==> src/rtl/screen_sequencer.sv <==
// Game-flow sequencer (logo, house select, trace, fade) driven by vsync frame ticks,
// plus the per-state pixel layer arbiter feeding the palette ROM index.
module screen_sequencer #(
    parameter int unsigned LOGO_FRAMES  = 180,
    parameter int unsigned TRACE_FRAMES = 1800,
    parameter int unsigned FADE_FRAMES  = 60,
    parameter logic [15:0] TARGET_MASK  = 16'hFFFF
) (
    input  logic        vga_clk,
    input  logic        reset,
    input  logic        vs,
    input  logic [3:0]  house_btn,
    input  logic [15:0] ir_in,
    input  logic        in_trace,
    input  logic        crest_here,
    input  logic        cursor_here,
    input  logic        traced_here,
    input  logic        fade_here,
    input  logic [7:0]  logo_idx,
    input  logic [7:0]  crest_idx,
    input  logic [7:0]  cursor_idx,
    input  logic [7:0]  box_idx,
    input  logic [7:0]  fade_idx,
    input  logic [7:0]  bg_idx,
    output logic [7:0]  pixel_index,
    output logic [1:0]  state,
    output logic [1:0]  house,
    output logic        house_valid,
    output logic        success,
    output logic        frame_tick
);

    typedef enum logic [1:0] {StLogo, StSelect, StTrace, StFade} state_e;

    localparam logic [11:0] LogoLast  = 12'(LOGO_FRAMES - 1);
    localparam logic [11:0] TraceLast = 12'(TRACE_FRAMES - 1);
    localparam logic [11:0] FadeLast  = 12'(FADE_FRAMES - 1);

    state_e      state_q, state_d;
    logic [11:0] fcnt_q, fcnt_d;
    logic [1:0]  house_q, house_d;
    logic        house_valid_q, house_valid_d;
    logic        success_q, success_d;
    logic        vs_prev_q;
    logic        frame_tick_q;
    logic [7:0]  pixel_q, pixel_d;

    logic        btn_onehot;
    logic [1:0]  btn_enc;
    logic        trace_done;

    assign btn_onehot = (house_btn != 4'd0) && ((house_btn & (house_btn - 4'd1)) == 4'd0);
    assign trace_done = (ir_in & TARGET_MASK) == TARGET_MASK;

    always_comb begin
        btn_enc = 2'd0;
        case (house_btn)
            4'b0010: btn_enc = 2'd1;
            4'b0100: btn_enc = 2'd2;
            4'b1000: btn_enc = 2'd3;
            default: btn_enc = 2'd0;
        endcase
    end

    always_comb begin
        state_d       = state_q;
        house_d       = house_q;
        house_valid_d = house_valid_q;
        success_d     = success_q;
        unique case (state_q)
            StLogo: begin
                if (frame_tick_q && fcnt_q == LogoLast) state_d = StSelect;
            end
            StSelect: begin
                if (btn_onehot) begin
                    state_d       = StTrace;
                    house_d       = btn_enc;
                    house_valid_d = 1'b1;
                    success_d     = 1'b0;
                end
            end
            StTrace: begin
                // Completion takes priority over a coincident timeout.
                if (trace_done) begin
                    state_d   = StFade;
                    success_d = 1'b1;
                end else if (frame_tick_q && fcnt_q == TraceLast) begin
                    state_d   = StFade;
                    success_d = 1'b0;
                end
            end
            StFade: begin
                if (frame_tick_q && fcnt_q == FadeLast) begin
                    state_d       = StSelect;
                    house_valid_d = 1'b0;
                end
            end
            default: state_d = StLogo;
        endcase
        // A tick coinciding with a state change is dropped; the new state starts from zero.
        if (state_d != state_q) begin
            fcnt_d = 12'd0;
        end else if (frame_tick_q) begin
            fcnt_d = fcnt_q + 12'd1;
        end else begin
            fcnt_d = fcnt_q;
        end
    end

    always_comb begin
        pixel_d = bg_idx;
        unique case (state_q)
            StLogo: begin
                if (in_trace) pixel_d = logo_idx;
            end
            StSelect: begin
                if (crest_here) pixel_d = crest_idx;
            end
            StTrace: begin
                if (crest_here)                    pixel_d = crest_idx;
                else if (in_trace && cursor_here)  pixel_d = cursor_idx;
                else if (in_trace && traced_here)  pixel_d = box_idx;
                else if (in_trace)                 pixel_d = 8'd0;
            end
            StFade: begin
                if (crest_here)                 pixel_d = crest_idx;
                else if (fade_here && !in_trace) pixel_d = fade_idx;
            end
            default: pixel_d = bg_idx;
        endcase
    end

    always_ff @(posedge vga_clk) begin
        if (reset) begin
            state_q       <= StLogo;
            fcnt_q        <= 12'd0;
            house_q       <= 2'd0;
            house_valid_q <= 1'b0;
            success_q     <= 1'b0;
            vs_prev_q     <= 1'b1;
            frame_tick_q  <= 1'b0;
            pixel_q       <= 8'd0;
        end else begin
            state_q       <= state_d;
            fcnt_q        <= fcnt_d;
            house_q       <= house_d;
            house_valid_q <= house_valid_d;
            success_q     <= success_d;
            vs_prev_q     <= vs;
            frame_tick_q  <= vs_prev_q & ~vs;
            pixel_q       <= pixel_d;
        end
    end

    assign pixel_index = pixel_q;
    assign state       = state_q;
    assign house       = house_q;
    assign house_valid = house_valid_q;
    assign success     = success_q;
    assign frame_tick  = frame_tick_q;

endmodule

==> config.mk <==
export PLATFORM = ihp-sg13g2
export DESIGN_NAME = screen_sequencer
export DESIGN_NICKNAME = d
export VERILOG_FILES = /design/src/rtl/screen_sequencer.sv
export SDC_FILE = /design/constraint.sdc
export NUM_CORES = 1
export LEC_CHECK = 0
export ABC_AREA = 1
export BUFFER_PORTS_ARGS = -buffer_cell sg13g2_buf_2
export CAP_MARGIN = 5
export CELL_PAD_IN_SITES_DETAIL_PLACEMENT = 1
export CELL_PAD_IN_SITES_GLOBAL_PLACEMENT = 1
export CORE_ASPECT_RATIO = 0.75
export CORE_MARGIN = 20
export CORE_UTILIZATION = 30
export CTS_BUF_LIST = sg13g2_buf_4 sg13g2_buf_8
export CTS_CLUSTER_DIAMETER = 150
export DETAILED_ROUTE_END_ITERATION = 10
export PLACE_DENSITY = 0.76
export SYNTH_ARGS = -nofsm -noshare
export SYNTH_HDL_FRONTEND = slang
export SYNTH_SLANG_ARGS = --single-unit
==> constraint.sdc <==
create_clock -name vga_clk -period 1.9 [get_ports vga_clk]
set_clock_uncertainty 0.05 [all_clocks]
set_input_delay 0.38 -clock vga_clk [delete_from_list [all_inputs] [get_ports vga_clk]]
set_output_delay 0.38 -clock vga_clk [all_outputs]
set_load 0.05 [all_outputs]
-- Word level (Yosys, flattened, before mapping)
Cells that the tools add are included.
- bits in registers: 28
- input port bits: 76
- output and inout bits: 15
- word-level logic and storage cells: 67
- add/subtract/negate cells: 2
- equal/unequal tests: 14
- muxes and demuxes: 23
- bitwise gates (word level): 3
- reductions and logical operators: 17
- operators with widths (operator ; count):
    two-way mux 8 bit ; 8
    case mux 8 bit (4 select lines) ; 1
    == test 16 bit, second input constant ; 1
    adder 12 x 1 -> 12 bit, second input constant ; 1
    == test 12 x 11 -> 1 bit, second input constant ; 1
    == test 12 x 6 -> 1 bit, second input constant ; 1
    == test 12 x 8 -> 1 bit, second input constant ; 1
    two-way mux 2 bit ; 5
    case mux 2 bit (4 select lines) ; 1
    logical AND 1 bit ; 7
    case mux 2 bit (3 select lines) ; 1
    AND reduction 3 bit ; 2
    two-way mux 1 bit ; 5
    AND 4 bit ; 1
    == test 2 bit, second input constant ; 2
    == test 4 x 2 -> 1 bit, second input constant ; 1
    == test 4 x 3 -> 1 bit, second input constant ; 1
    == test 4 bit, second input constant ; 1
    zero test 4 bit ; 1
    inequality test 2 bit, second input constant ; 2
    case mux 1 bit (2 select lines) ; 2
    nonzero test 2 bit ; 2
    nonzero test 4 bit ; 1
    subtractor 4 x 1 -> 4 bit, second input constant ; 1
    other kinds (9) ; 9

-- Depth between registers and ports, before layout
Gate-level depths: netlist of run 1.
- depth in word-level cells: 8
- gate-level depth with buffers: 12

-- Worst setup path after synthesis of run 1
Ideal clock, no wire load.
- kind: register -> register
- start: reg state_q[1], in the netlist state[1]
- end: reg fcnt_q[1]
- data arrival time: 1.103 ns
- required time: 1.732 ns
- setup slack: 0.629 ns
- stages on the path, launching flop included: 12
- buffers on the path: 2
- period minus slack after synthesis: 1.271 ns
- path through: dfrbpq_1 inv_1 nor2_2 buf_4 nand2_1 nor2_1 nor2_1 nand2_1 nand2_1 nand2_2 buf_8 nor2b_2
- word-level cells in the longest chain between the ends: 5
- elaborated cells on any way between the ends: 12
- those cells by class: eq/ne: 4; mux: 6; reduce/logical: 2
- RTL lines (what ; RTL line ; text):
    from (decl) ; 39 ; state_e state_q, state_d;
    from (signal assigned) ; 135 ; state_q <= StLogo;
    from (signal assigned) ; 144 ; state_q <= state_d;
    two-way mux 2 bit ; 87 ; end else if (frame_tick_q && fcnt_q == TraceLast) begin
    two-way mux 2 bit ; 84 ; if (trace_done) begin
    case mux 2 bit (4 select lines) ; 70 ; unique case (state_q)
    inequality test 2 bit (*) ; 101 ; if (state_d != state_q) begin
    OR reduction 2 bit (no line) (*) ; n/a ;
    to (signal assigned) ; 145 ; fcnt_q <= fcnt_d;
    to (decl) ; 40 ; logic [11:0] fcnt_q, fcnt_d;
Every way passes the cells marked *; elsewhere a longest branch is shown, timed or not.
A chain may end at the register's enable or synchronous reset.

-- Worst setup path in the final report of run 1
- start: reg state_q[1], in the netlist state[1]
- end: reg fcnt_q[2]
Same word-level chain as after synthesis.

==> flow_metrics.py, run 1 <==
metrics = {
    "clock_tree": {
        "cts_tree": "done",
        "cts_setup_buffers": 0,
        "cts_resized": 0,
        "htreeDepth": 2,
        "cts.clk_slew.worst_paths_ns": 0.05,
        "clock-sinks": 28,
        "cts_buffer_depth": 2,
        "clk_latency_ns": 0.20,
        "cts_hold_buf": 0,
        "cts_root_buf": "buf_4",
        "cts_inserted_buffers": 5,
    },
    "sta": {
        "hold_slack_ns": 0.2163,
        "tns_ns": 0,
        "setup_viol_count_final": 0,
        "max_slew.worst_pin.slew_ns": 0.3059,
        "min_period_over_period_pct": 75.53,
        "drv_fanout": 0,
        "slew_violations": 0,
        "finalCriticalPeriod_ns": 1.435,
        "fmax_mhz": 696.9,
        "slew_headroom_pct": 87.80,
        "rsz0062_at_grt": "no",
        "final_hold_viol_count": 0,
    },
    "pwr": {
        "intPower_mw": 1.003,
        "ir_worst_vdd_v": 0.001757,
        "pwr-share-comb_pct": 16.8,
        "power_density_mw_per_mm2": 262.0,
        "pwr-share-clk_pct": 18.0,
        "netSwitchingFraction_pct": 20.52,
        "seq_power_share_pct": 65.2,
        "power_mw": 1.262,
        "net-switching-power_mw": 0.2589,
        "p_leak_nw": 403.3,
    },
    "global_routing": {
        "grt_use_total_pct": 6.277,
        "grt-ovfl-total": 0,
        "grt_max_degree": 9,
        "grt_pass1_vias": 2446,
        "grt_pass1_wl_um": 16610,
        "antenna_found_initial": 0,
    },
    "route": {
        "num_vias": 2264,
        "drt_wl_total_um": 10530,
        "firstDrtPassIters": 4,
        "avgRoutedWirePerCell_um": 24.66,
        "drc": 0,
        "vias_per_cell": 5.302,
        "ant_nets": 0,
        "drt-initial-drc-count": 86,
    },
    "cells_and_area": {
        "nFillCells": 913,
        "area_growth_pct": 28.26,
        "drive_gt1_share_pct": 28.10,
        "fin_util_pct": 41.28,
        "antennaDiodeCount": 0,
        "nets": 505,
    },
    "critical_path": {
        "cp.required_ns": 1.94,
        "worstPathArrival_ns": 1.47,
        "startpoint_type": "flip-flop",
        "crit_type": "flip-flop to flip-flop",
        "crit_fanout": 8,
        "worstSetupEndpointType": "flip-flop",
    },
    "synth": {
        "ys_seq_area_share_pct": 36.53,
        "synthCells": 303,
        "ys_types": 26,
        "synthesis.area_sq_mm": 0.003756,
        "ys_ff_latch": 28,
        "avgSynthCellArea_sq_um": 12.40,
        "ys_warn_count": 1,
    },
    "floorplan": {
        "initial_core_util_pct": 32.18,
        "dieArea_sq_mm": 0.02316,
        "die_h_um": 136.9,
        "die_w_um": 169.2,
        "nWellTaps": 0,
        "core-area_sq_mm": 0.01167,
        "std_cell_rows": 24,
        "io-pin-count": 91,
    },
    "placed_design": {
        "port_buffers": 90,
        "gp_congestion": 0.5534,
        "dp.final_hpwl_um": 9080,
    },
    "hold_path": {
        "min_path_type": "flip-flop to flip-flop",
    },
    "outcome": {
        "outcome": "finished, final reports clean",
    },
    "flow_run": {
        "cap_violations": 0,
    },
}
## placed cells by master, fill, tap and decap left out
cell	instances
nor2b_2	11
nor2_2	4
buf_2	92
a21oi_1	42
a21o_1	5
buf_4	5
nor3_1	8
buf_1	8
nor3_2	1
nand3_1	11
xor2_1	1
tiehi	28
o21ai_1	16
xnor2_1	5
and3_1	1
inv_1	37
nand2_2	5
nand2b_1	7
a21oi_2	1
nor2_1	25
a22oi_1	12
dfrbpq_1	28
nor2b_1	18
nand2_1	55
inv_2	1
## state kept, by name (all words and copies together) (netlist names)
signal       cells
fcnt_q          12
pixel_index      8
state            2
vs_prev_q        1
frame_tick       1
success          1
house_valid      1
house            2
## stage by stage
stage | cells | worst slack (ns) | cell area [sq um]
finish | 427 | 0.4650 | 4817
detailed placement | 422 | 0.3313 | 4745
global placement | 422 | 0.4141 | 4745
global route | 427 | 0.3299 | 4817
floorplan | 330 | 0.6289 | 3952
CTS | 427 | 0.4375 | 4817
## cell usage after synthesis
cell      count  area, sq um
a21oi_2       1        14.52
buf_4         1        14.52
nand3_1      11        99.79
inv_1        37        201.4
a21oi_1      42        381.0
a21o_1        5        63.50
nor2b_1      18        163.3
dfrbpq_1     28         1372
buf_2         1        9.072
buf_1         4        29.03
xnor2_1       5        72.58
nand2_1      55        399.2
tiehi         1        7.258
nor3_2        1        16.33
nand2_2       5        54.43
nor2_2        4        43.55
and3_1        1        12.70
o21ai_1      16        145.2
xor2_1        1        14.52
nor2b_2      11        139.7
buf_8         2        47.17
nand2b_1      7        63.50
nor2_1       25        181.4
nor3_1        8        72.58
inv_2         1        7.258
a22oi_1      12        130.2
## power by group through the flow
stage / registers, mW / clock network, mW / logic [mW]
3_3_place_gp: 0.835 / 0 / 0.203
4_1_cts: 0.823 / 0.239 / 0.211
2_1_floorplan: 0.861 / 0 / 0.0900
3_5_place_dp: 0.835 / 0 / 0.211
5_1_grt: 0.824 / 0.257 / 0.234
6_report: 0.823 / 0.227 / 0.212
## worst paths after layout
path / startpoint / to / slack, ns / cells after the start
setup / recovery: state[1] / fcnt_q[2] / 0.47 / 12
hold / removal: vs_prev_q / frame_tick / 0.22 / 1
setup reg to reg: state[1] / fcnt_q[2] / 0.47 / 12
hold reg to reg: vs_prev_q / frame_tick / 0.22 / 1
## critical path, cell delays in order, from the launching register on
cell	delay [ns]
dfrbpq_1	0.27
inv_1	0.10
nor2_2	0.10
inv_1	0.05
nor2_1	0.06
nand3_1	0.09
nor2_1	0.11
nor2_1	0.08
nand2_1	0.05
nand2_1	0.06
nand2_2	0.08
buf_2	0.17
nor2b_1	0.06
## per-layer routing
metal,vias up,routed length (um),GRT usage (%)
Metal1,1222,-,-
Metal2,1022,6011,15.87
Metal5,-,0,0
Metal3,20,4440,9.874
Metal4,0,79,0
## logic make-up after synthesis
group                  synth area share (%)
AO/OA/AOI/OAI                         19.56
other                                0.1933
flip-flops                            36.53
AND/OR/NAND/NOR                       33.19
buffers and inverters                 8.214
XOR/XNOR                              2.319
## final cells by class
| cell class | instances | area [sq um] | area share, % |
|---|---|---|---|
| multi-input combinational | 228 | 2068 | 42.94 |
| clock buffer | 5 | 72.58 | 1.507 |
| sequential | 28 | 1372 | 28.47 |
| inverter | 38 | 208.7 | 4.331 |
| timing repair buffer | 100 | 892.7 | 18.53 |
| tie | 28 | 203.2 | 4.218 |
No activity file was read; power rests on OpenSTA's default activity.
==> run 2, diff against run 1 <==
--- a/config.mk
+++ b/config.mk
@@ -16,7 +16,7 @@
 export CTS_BUF_LIST = sg13g2_buf_4 sg13g2_buf_8
 export CTS_CLUSTER_DIAMETER = 150
 export DETAILED_ROUTE_END_ITERATION = 10
-export PLACE_DENSITY = 0.76
+export PLACE_DENSITY = 0.79
 export SYNTH_ARGS = -nofsm -noshare
 export SYNTH_HDL_FRONTEND = slang
 export SYNTH_SLANG_ARGS = --single-unit
==> constraint.sdc (replaced) <==
create_clock -name vga_clk -period 1.3 [get_ports vga_clk]
set_clock_uncertainty 0.05 [all_clocks]
set_input_delay 0.26 -clock vga_clk [delete_from_list [all_inputs] [get_ports vga_clk]]
set_output_delay 0.26 -clock vga_clk [all_outputs]
set_load 0.05 [all_outputs]
==> run 2 against run 1 <==
Effect of this change: sequential cell count unchanged; critical endpoint is now fcnt_q[8]; sequential share of layout area decreased by 0.72 points; first-iteration DRC count increased by 27%.
==> flow_metrics.py, run 2 (same netlist as run 1, synthesis figures left out) <==
metrics = {
    "outcome": {
        "outcome": "finished, final reports clean",
    },
    "pwr": {
        "power_mw": 1.839,
        "power_density_mw_per_mm2": 370.7,
        "ir_worst_vdd_v": 0.003415,
        "p_leak_nw": 394.7,
    },
    "cells_and_area": {
        "nets": 520,
        "antennaDiodeCount": 0,
        "area_growth_pct": 32.13,
        "largest_reg_flops": 12,
        "layout_commonest_cell": "buf_2",
        "final_cells": 442,
        "final_cell_mix": "buf_2 (91), nand2_1 (55), a21oi_1 (42), inv_1 (37), tiehi (28)",
        "drive_gt1_share_pct": 29.19,
        "top_register": "fcnt_q",
    },
    "sta": {
        "rsz0062_at_grt": "yes",
        "drv_fanout": 0,
        "finalCriticalPeriod_ns": 1.292,
        "slew_headroom_pct": 87.85,
        "slew_violations": 0,
        "min_period_over_period_pct": 99.39,
        "max_slew.worst_pin.slew_ns": 0.3045,
        "final_hold_viol_count": 0,
        "worst_slack_ns": 0.007974,
        "setup_viol_count_final": 0,
        "fmax_mhz": 774.0,
    },
    "clock_tree": {
        "cts_root_buf": "buf_4",
        "cts_hold_buf": 0,
        "cts_buffer_depth": 2,
        "clk_latency_ns": 0.20,
        "htreeDepth": 2,
        "cts_tree": "done",
        "cts_inserted_buffers": 5,
        "clock-sinks": 28,
        "cts.clk_slew.worst_paths_ns": 0.05,
    },
    "route": {
        "drc": 0,
        "drt-initial-drc-count": 109,
        "drt_wl_total_um": 10890,
        "ant_nets": 0,
        "vias_per_cell": 5.206,
        "firstDrtPassIters": 4,
        "num_vias": 2301,
        "avgRoutedWirePerCell_um": 24.64,
    },
    "floorplan": {
        "dieArea_sq_mm": 0.02316,
        "core-area_sq_mm": 0.01167,
        "die_h_um": 136.9,
        "std_cell_rows": 24,
        "initial_core_util_pct": 32.18,
        "io-pin-count": 91,
        "nWellTaps": 0,
        "die_w_um": 169.2,
    },
    "hold_path": {
        "min_path_type": "primary input to flip-flop",
    },
    "critical_path": {
        "ff2ff_setup_slack_ns": 0.008,
        "startpoint_type": "flip-flop",
        "worstPathArrival_ns": 1.33,
        "crit_fanout": 8,
        "cp.required_ns": 1.34,
        "worstSetupEndpointType": "flip-flop",
        "crit_type": "flip-flop to flip-flop",
    },
    "global_routing": {
        "grt_pass1_wl_um": 16590,
        "grt_use_total_pct": 6.294,
        "grt_max_degree": 9,
        "grt_pass1_vias": 2497,
        "antenna_found_initial": 0,
        "grt-ovfl-total": 0,
    },
    "placed_design": {
        "port_buffers": 90,
        "gp_congestion": 0.5642,
        "dp.final_hpwl_um": 9418,
        "post-place-ws_ns": -0.06690,
        "place_inst": 436,
    },
    "flow_run": {
        "cap_violations": 0,
    },
}
run 2: critical path, cell delays in order (launching register included):
cell and delay, ns:
dfrbpq_2 0.21, nand2_2 0.07, nor2b_1 0.10, nand2_1 0.08, nor2b_1 0.10, nand2_1 0.09, nand2_1 0.05, nand2_1 0.08
nand2_1 0.05, nand2_1 0.06, nand2_2 0.06, buf_4 0.14, nor2b_2 0.04
run 2: per-layer routing:
layer	share of wire [%]	vias to the layer above	GRT usage, %	wire length (um)
Metal4	1.2	0	0	126
Metal3	47	27	10.87	5066
Metal1	-	1259	-	-
Metal2	52	1015	14.68	5696
Metal5	0	-	0	0
run 2: timing repair:
action	in CTS	in global routing
endpoints found under the setup margin	0	14
setup buffers	0	1
resized for setup	0	9
run 2: final cells by class:
type                            count  area (sq um)
Clock buffer                        5         72.58
Fill cell                         910          6708
Inverter                           38         208.7
Multi-Input combinational cell    228          2094
Sequential cell                    28          1377
Tie cell                           28         203.2
Timing Repair Buffer              115          1007
run 2: through the flow:
step	utilization (%)	hold WS (ns)	TNS [ns]	cell area, sq um
2_1_floorplan	-	0.1950	0	3952
3_3_place_gp	41.57	0.2011	0	4852
3_5_place_dp	41.57	0.2053	-0.4010	4852
4_1_cts	42.20	0.1884	0	4924
5_1_grt	42.52	0.1905	-1.030	4962
6_report	42.52	0.1964	0	4962
run 2: path summary, 6_finish.rpt:
path | cells after the start | startpoint | to
worst max register to register | 12 | fcnt_q[0] | fcnt_q[8]
worst min-delay path | 2 | reset | pixel_index[6]
worst max-delay path | 12 | fcnt_q[0] | fcnt_q[8]
worst min register to register | 1 | vs_prev_q | frame_tick
run 2: report_power, final:
part / switching (mW) / total [mW] / internal, mW
logic: 0.183 / 0.318 / 0.136
registers: 0.00950 / 1.20 / 1.19
clock network: 0.174 / 0.317 / 0.142
total: 0.366 / 1.84 / 1.47
==> run 3, diff against run 2 <==
--- a/config.mk
+++ b/config.mk
@@ -10,13 +10,13 @@
 export CAP_MARGIN = 5
 export CELL_PAD_IN_SITES_DETAIL_PLACEMENT = 1
 export CELL_PAD_IN_SITES_GLOBAL_PLACEMENT = 1
-export CORE_ASPECT_RATIO = 0.75
+export CORE_ASPECT_RATIO = 0.8
 export CORE_MARGIN = 20
-export CORE_UTILIZATION = 30
+export CORE_UTILIZATION = 34
 export CTS_BUF_LIST = sg13g2_buf_4 sg13g2_buf_8
 export CTS_CLUSTER_DIAMETER = 150
 export DETAILED_ROUTE_END_ITERATION = 10
-export PLACE_DENSITY = 0.79
+export PLACE_DENSITY = 0.87
 export SYNTH_ARGS = -nofsm -noshare
 export SYNTH_HDL_FRONTEND = slang
 export SYNTH_SLANG_ARGS = --single-unit
==> run 3 against run 2 <==
Effect of this change: critical path depth decreased by 3; sequential cell count unchanged; maximum frequency increased by 5.5%; critical endpoint is now state[1]; highest routed layer is now Metal5.
==> flow_metrics.py, run 3 (same netlist as run 1, synthesis figures left out) <==
metrics = {
    "global_routing": {
        "grt-ovfl-total": 0,
        "grt_use_total_pct": 6.854,
        "grt_pass1_wl_um": 16110,
        "grt_pass1_vias": 2433,
        "antenna_found_initial": 0,
        "grt_max_degree": 9,
    },
    "floorplan": {
        "die_h_um": 134.0,
        "io-pin-count": 91,
        "initial_core_util_pct": 35.35,
        "dieArea_sq_mm": 0.02111,
        "die_w_um": 157.5,
        "nWellTaps": 0,
        "core-area_sq_mm": 0.01063,
        "std_cell_rows": 24,
    },
    "placed_design": {
        "gp_congestion": 0.5685,
        "placed_cell_area_sq_mm": 0.004832,
        "port_buffers": 90,
        "dp.final_hpwl_um": 9188,
    },
    "clock_tree": {
        "clock-sinks": 28,
        "cts.clk_slew.worst_paths_ns": 0.05,
        "cts_inserted_buffers": 5,
        "cts_root_buf": "buf_4",
        "cts_buffer_depth": 2,
        "htreeDepth": 2,
        "cts_tree": "done",
        "clk_latency_ns": 0.20,
    },
    "outcome": {
        "outcome": "finished, final reports clean",
    },
    "critical_path": {
        "crit_type": "flip-flop to flip-flop",
        "crit_start": "state[1]",
        "worstPathArrival_ns": 1.24,
        "cp.required_ns": 1.32,
        "startpoint_type": "flip-flop",
        "ff2ff_setup_slack_ns": 0.08,
        "reg2reg_from": "state[1]",
        "reg2reg_depth": 9,
        "crit_fanout": 5,
        "worstSetupEndpointType": "flip-flop",
        "worstReg2RegEnd": "state[1]",
        "critPathCapture": "state[1]",
    },
    "sta": {
        "tns_ns": 0,
        "slew_headroom_pct": 88.42,
        "finalCriticalPeriod_ns": 1.224,
        "min_period_over_period_pct": 94.18,
        "slew_violations": 0,
        "final_hold_viol_count": 0,
        "drv_fanout": 0,
        "max_slew.worst_pin.slew_ns": 0.2905,
        "setup_viol_count_final": 0,
        "fmax_mhz": 816.8,
    },
    "route": {
        "avgRoutedWirePerCell_um": 24.30,
        "num_vias": 2205,
        "drc": 0,
        "drt-initial-drc-count": 73,
        "drt_wl_total_um": 10620,
        "vias_per_cell": 5.046,
        "dr_wl_metal3_um": 4206,
        "ant_nets": 0,
        "metal2Wirelength_um": 6302,
        "wl_metal4_um": 102,
        "firstDrtPassIters": 4,
    },
    "pwr": {
        "power_density_mw_per_mm2": 374.2,
        "net-switching-power_mw": 0.3715,
        "intPower_mw": 1.474,
        "p_leak_nw": 331.4,
        "pwr-share-comb_pct": 17.3,
        "pwr-share-clk_pct": 17.6,
        "netSwitchingFraction_pct": 20.13,
        "ir_worst_vdd_v": 0.004825,
        "seq_power_share_pct": 65.1,
    },
    "cells_and_area": {
        "nFillCells": 836,
        "multiInputGateArea_sq_mm": 0.002076,
        "final_cell_mix": "buf_2 (91), nand2_1 (55), a21oi_1 (42), inv_1 (36), tiehi (28)",
        "largest_reg_flops": 12,
        "top_register": "fcnt_q",
        "layout_commonest_cell": "buf_2",
        "area_growth_pct": 31.30,
        "antennaDiodeCount": 0,
        "final_area_sq_mm": 0.004932,
        "seq_area_sq_mm": 0.001374,
        "nets": 515,
        "drive_gt1_share_pct": 28.60,
    },
    "flow_run": {
        "cap_violations": 0,
    },
    "hold_path": {
        "min_path_type": "primary input to flip-flop",
    },
}
-- run 3: cell types whose count changed in the layout (fill, tap and decap cells not counted), moves of 2 or more --
| cell | previous run | this run |
|---|---|---|
| buf_1 | 23 | 17 |
| nor2_1 | 20 | 24 |
| nor2_2 | 9 | 5 |
| buf_8 | 0 | 2 |
| dfrbpq_1 | 25 | 27 |
| dfrbpq_2 | 3 | 1 |
-- run 3: power groups by stage --
stage	sequential [mW]	clock, mW	combinational, mW
4_1_cts	1.20	0.336	0.318
2_1_floorplan	1.26	0	0.132
6_report	1.20	0.324	0.319
3_3_place_gp	1.22	0	0.304
5_1_grt	1.20	0.362	0.352
3_5_place_dp	1.22	0	0.316
-- run 3: worst min-delay path by stage --
stage               startpoint             end  slack (ns)  depth (start not counted)
floorplan            vs_prev_q      frame_tick        0.19                          1
global placement     vs_prev_q      frame_tick        0.20                          1
finish                   reset  pixel_index[4]        0.19                          2
global route                vs       vs_prev_q        0.19                          2
CTS                      reset  pixel_index[4]        0.19                          2
detailed placement   vs_prev_q      frame_tick        0.21                          1
-- run 3: critical path: stages, from the launching register on --
cell and delay [ns]:
dfrbpq_2 0.20, inv_1 0.06, nand2_2 0.08, a21oi_2 0.08, nand3_1 0.15, buf_1 0.12
inv_1 0.05, buf_1 0.14, nor2_1 0.07, a21oi_1 0.07
-- run 3: through the flow --
stage	utilization, %	setup WS (ns)	instances	hold slack, ns	power (mW)
after floorplan	-	0.02887	330	0.1950	1.390
final	46.41	0.07571	437	0.1904	1.846
after global routing	46.41	-0.02591	437	0.1911	1.916
after detailed placement	45.47	-0.03787	431	0.2058	1.535
after CTS	46.16	0.05114	436	0.1905	1.855
after global placement	45.47	0.02784	431	0.2003	1.521
-- run 3: per-layer routing --
| metal | up-vias | share of wire, % | GRT usage [%] |
|---|---|---|---|
| Metal4 | 2 | 0.96 | 0 |
| Metal2 | 933 | 59 | 18.11 |
| Metal3 | 21 | 40 | 10.21 |
| Metal5 | - | 0.085 | 0 |
| Metal1 | 1249 | - | - |
-- run 3: cell type report --
| type | instances | share of cell area (%) |
|---|---|---|
| multi-input combinational | 228 | 42.09 |
| sequential | 28 | 27.85 |
| timing repair buffer | 110 | 20.20 |
| inverter | 38 | 4.268 |
| tie | 28 | 4.121 |
| clock buffer | 5 | 1.472 |
-- run 3: repair_timing --
item                                    CTS  global route
hold buffers                              0             0
setup buffers                             0             1
endpoints found under the setup margin    0            13
resized for setup                         0             5
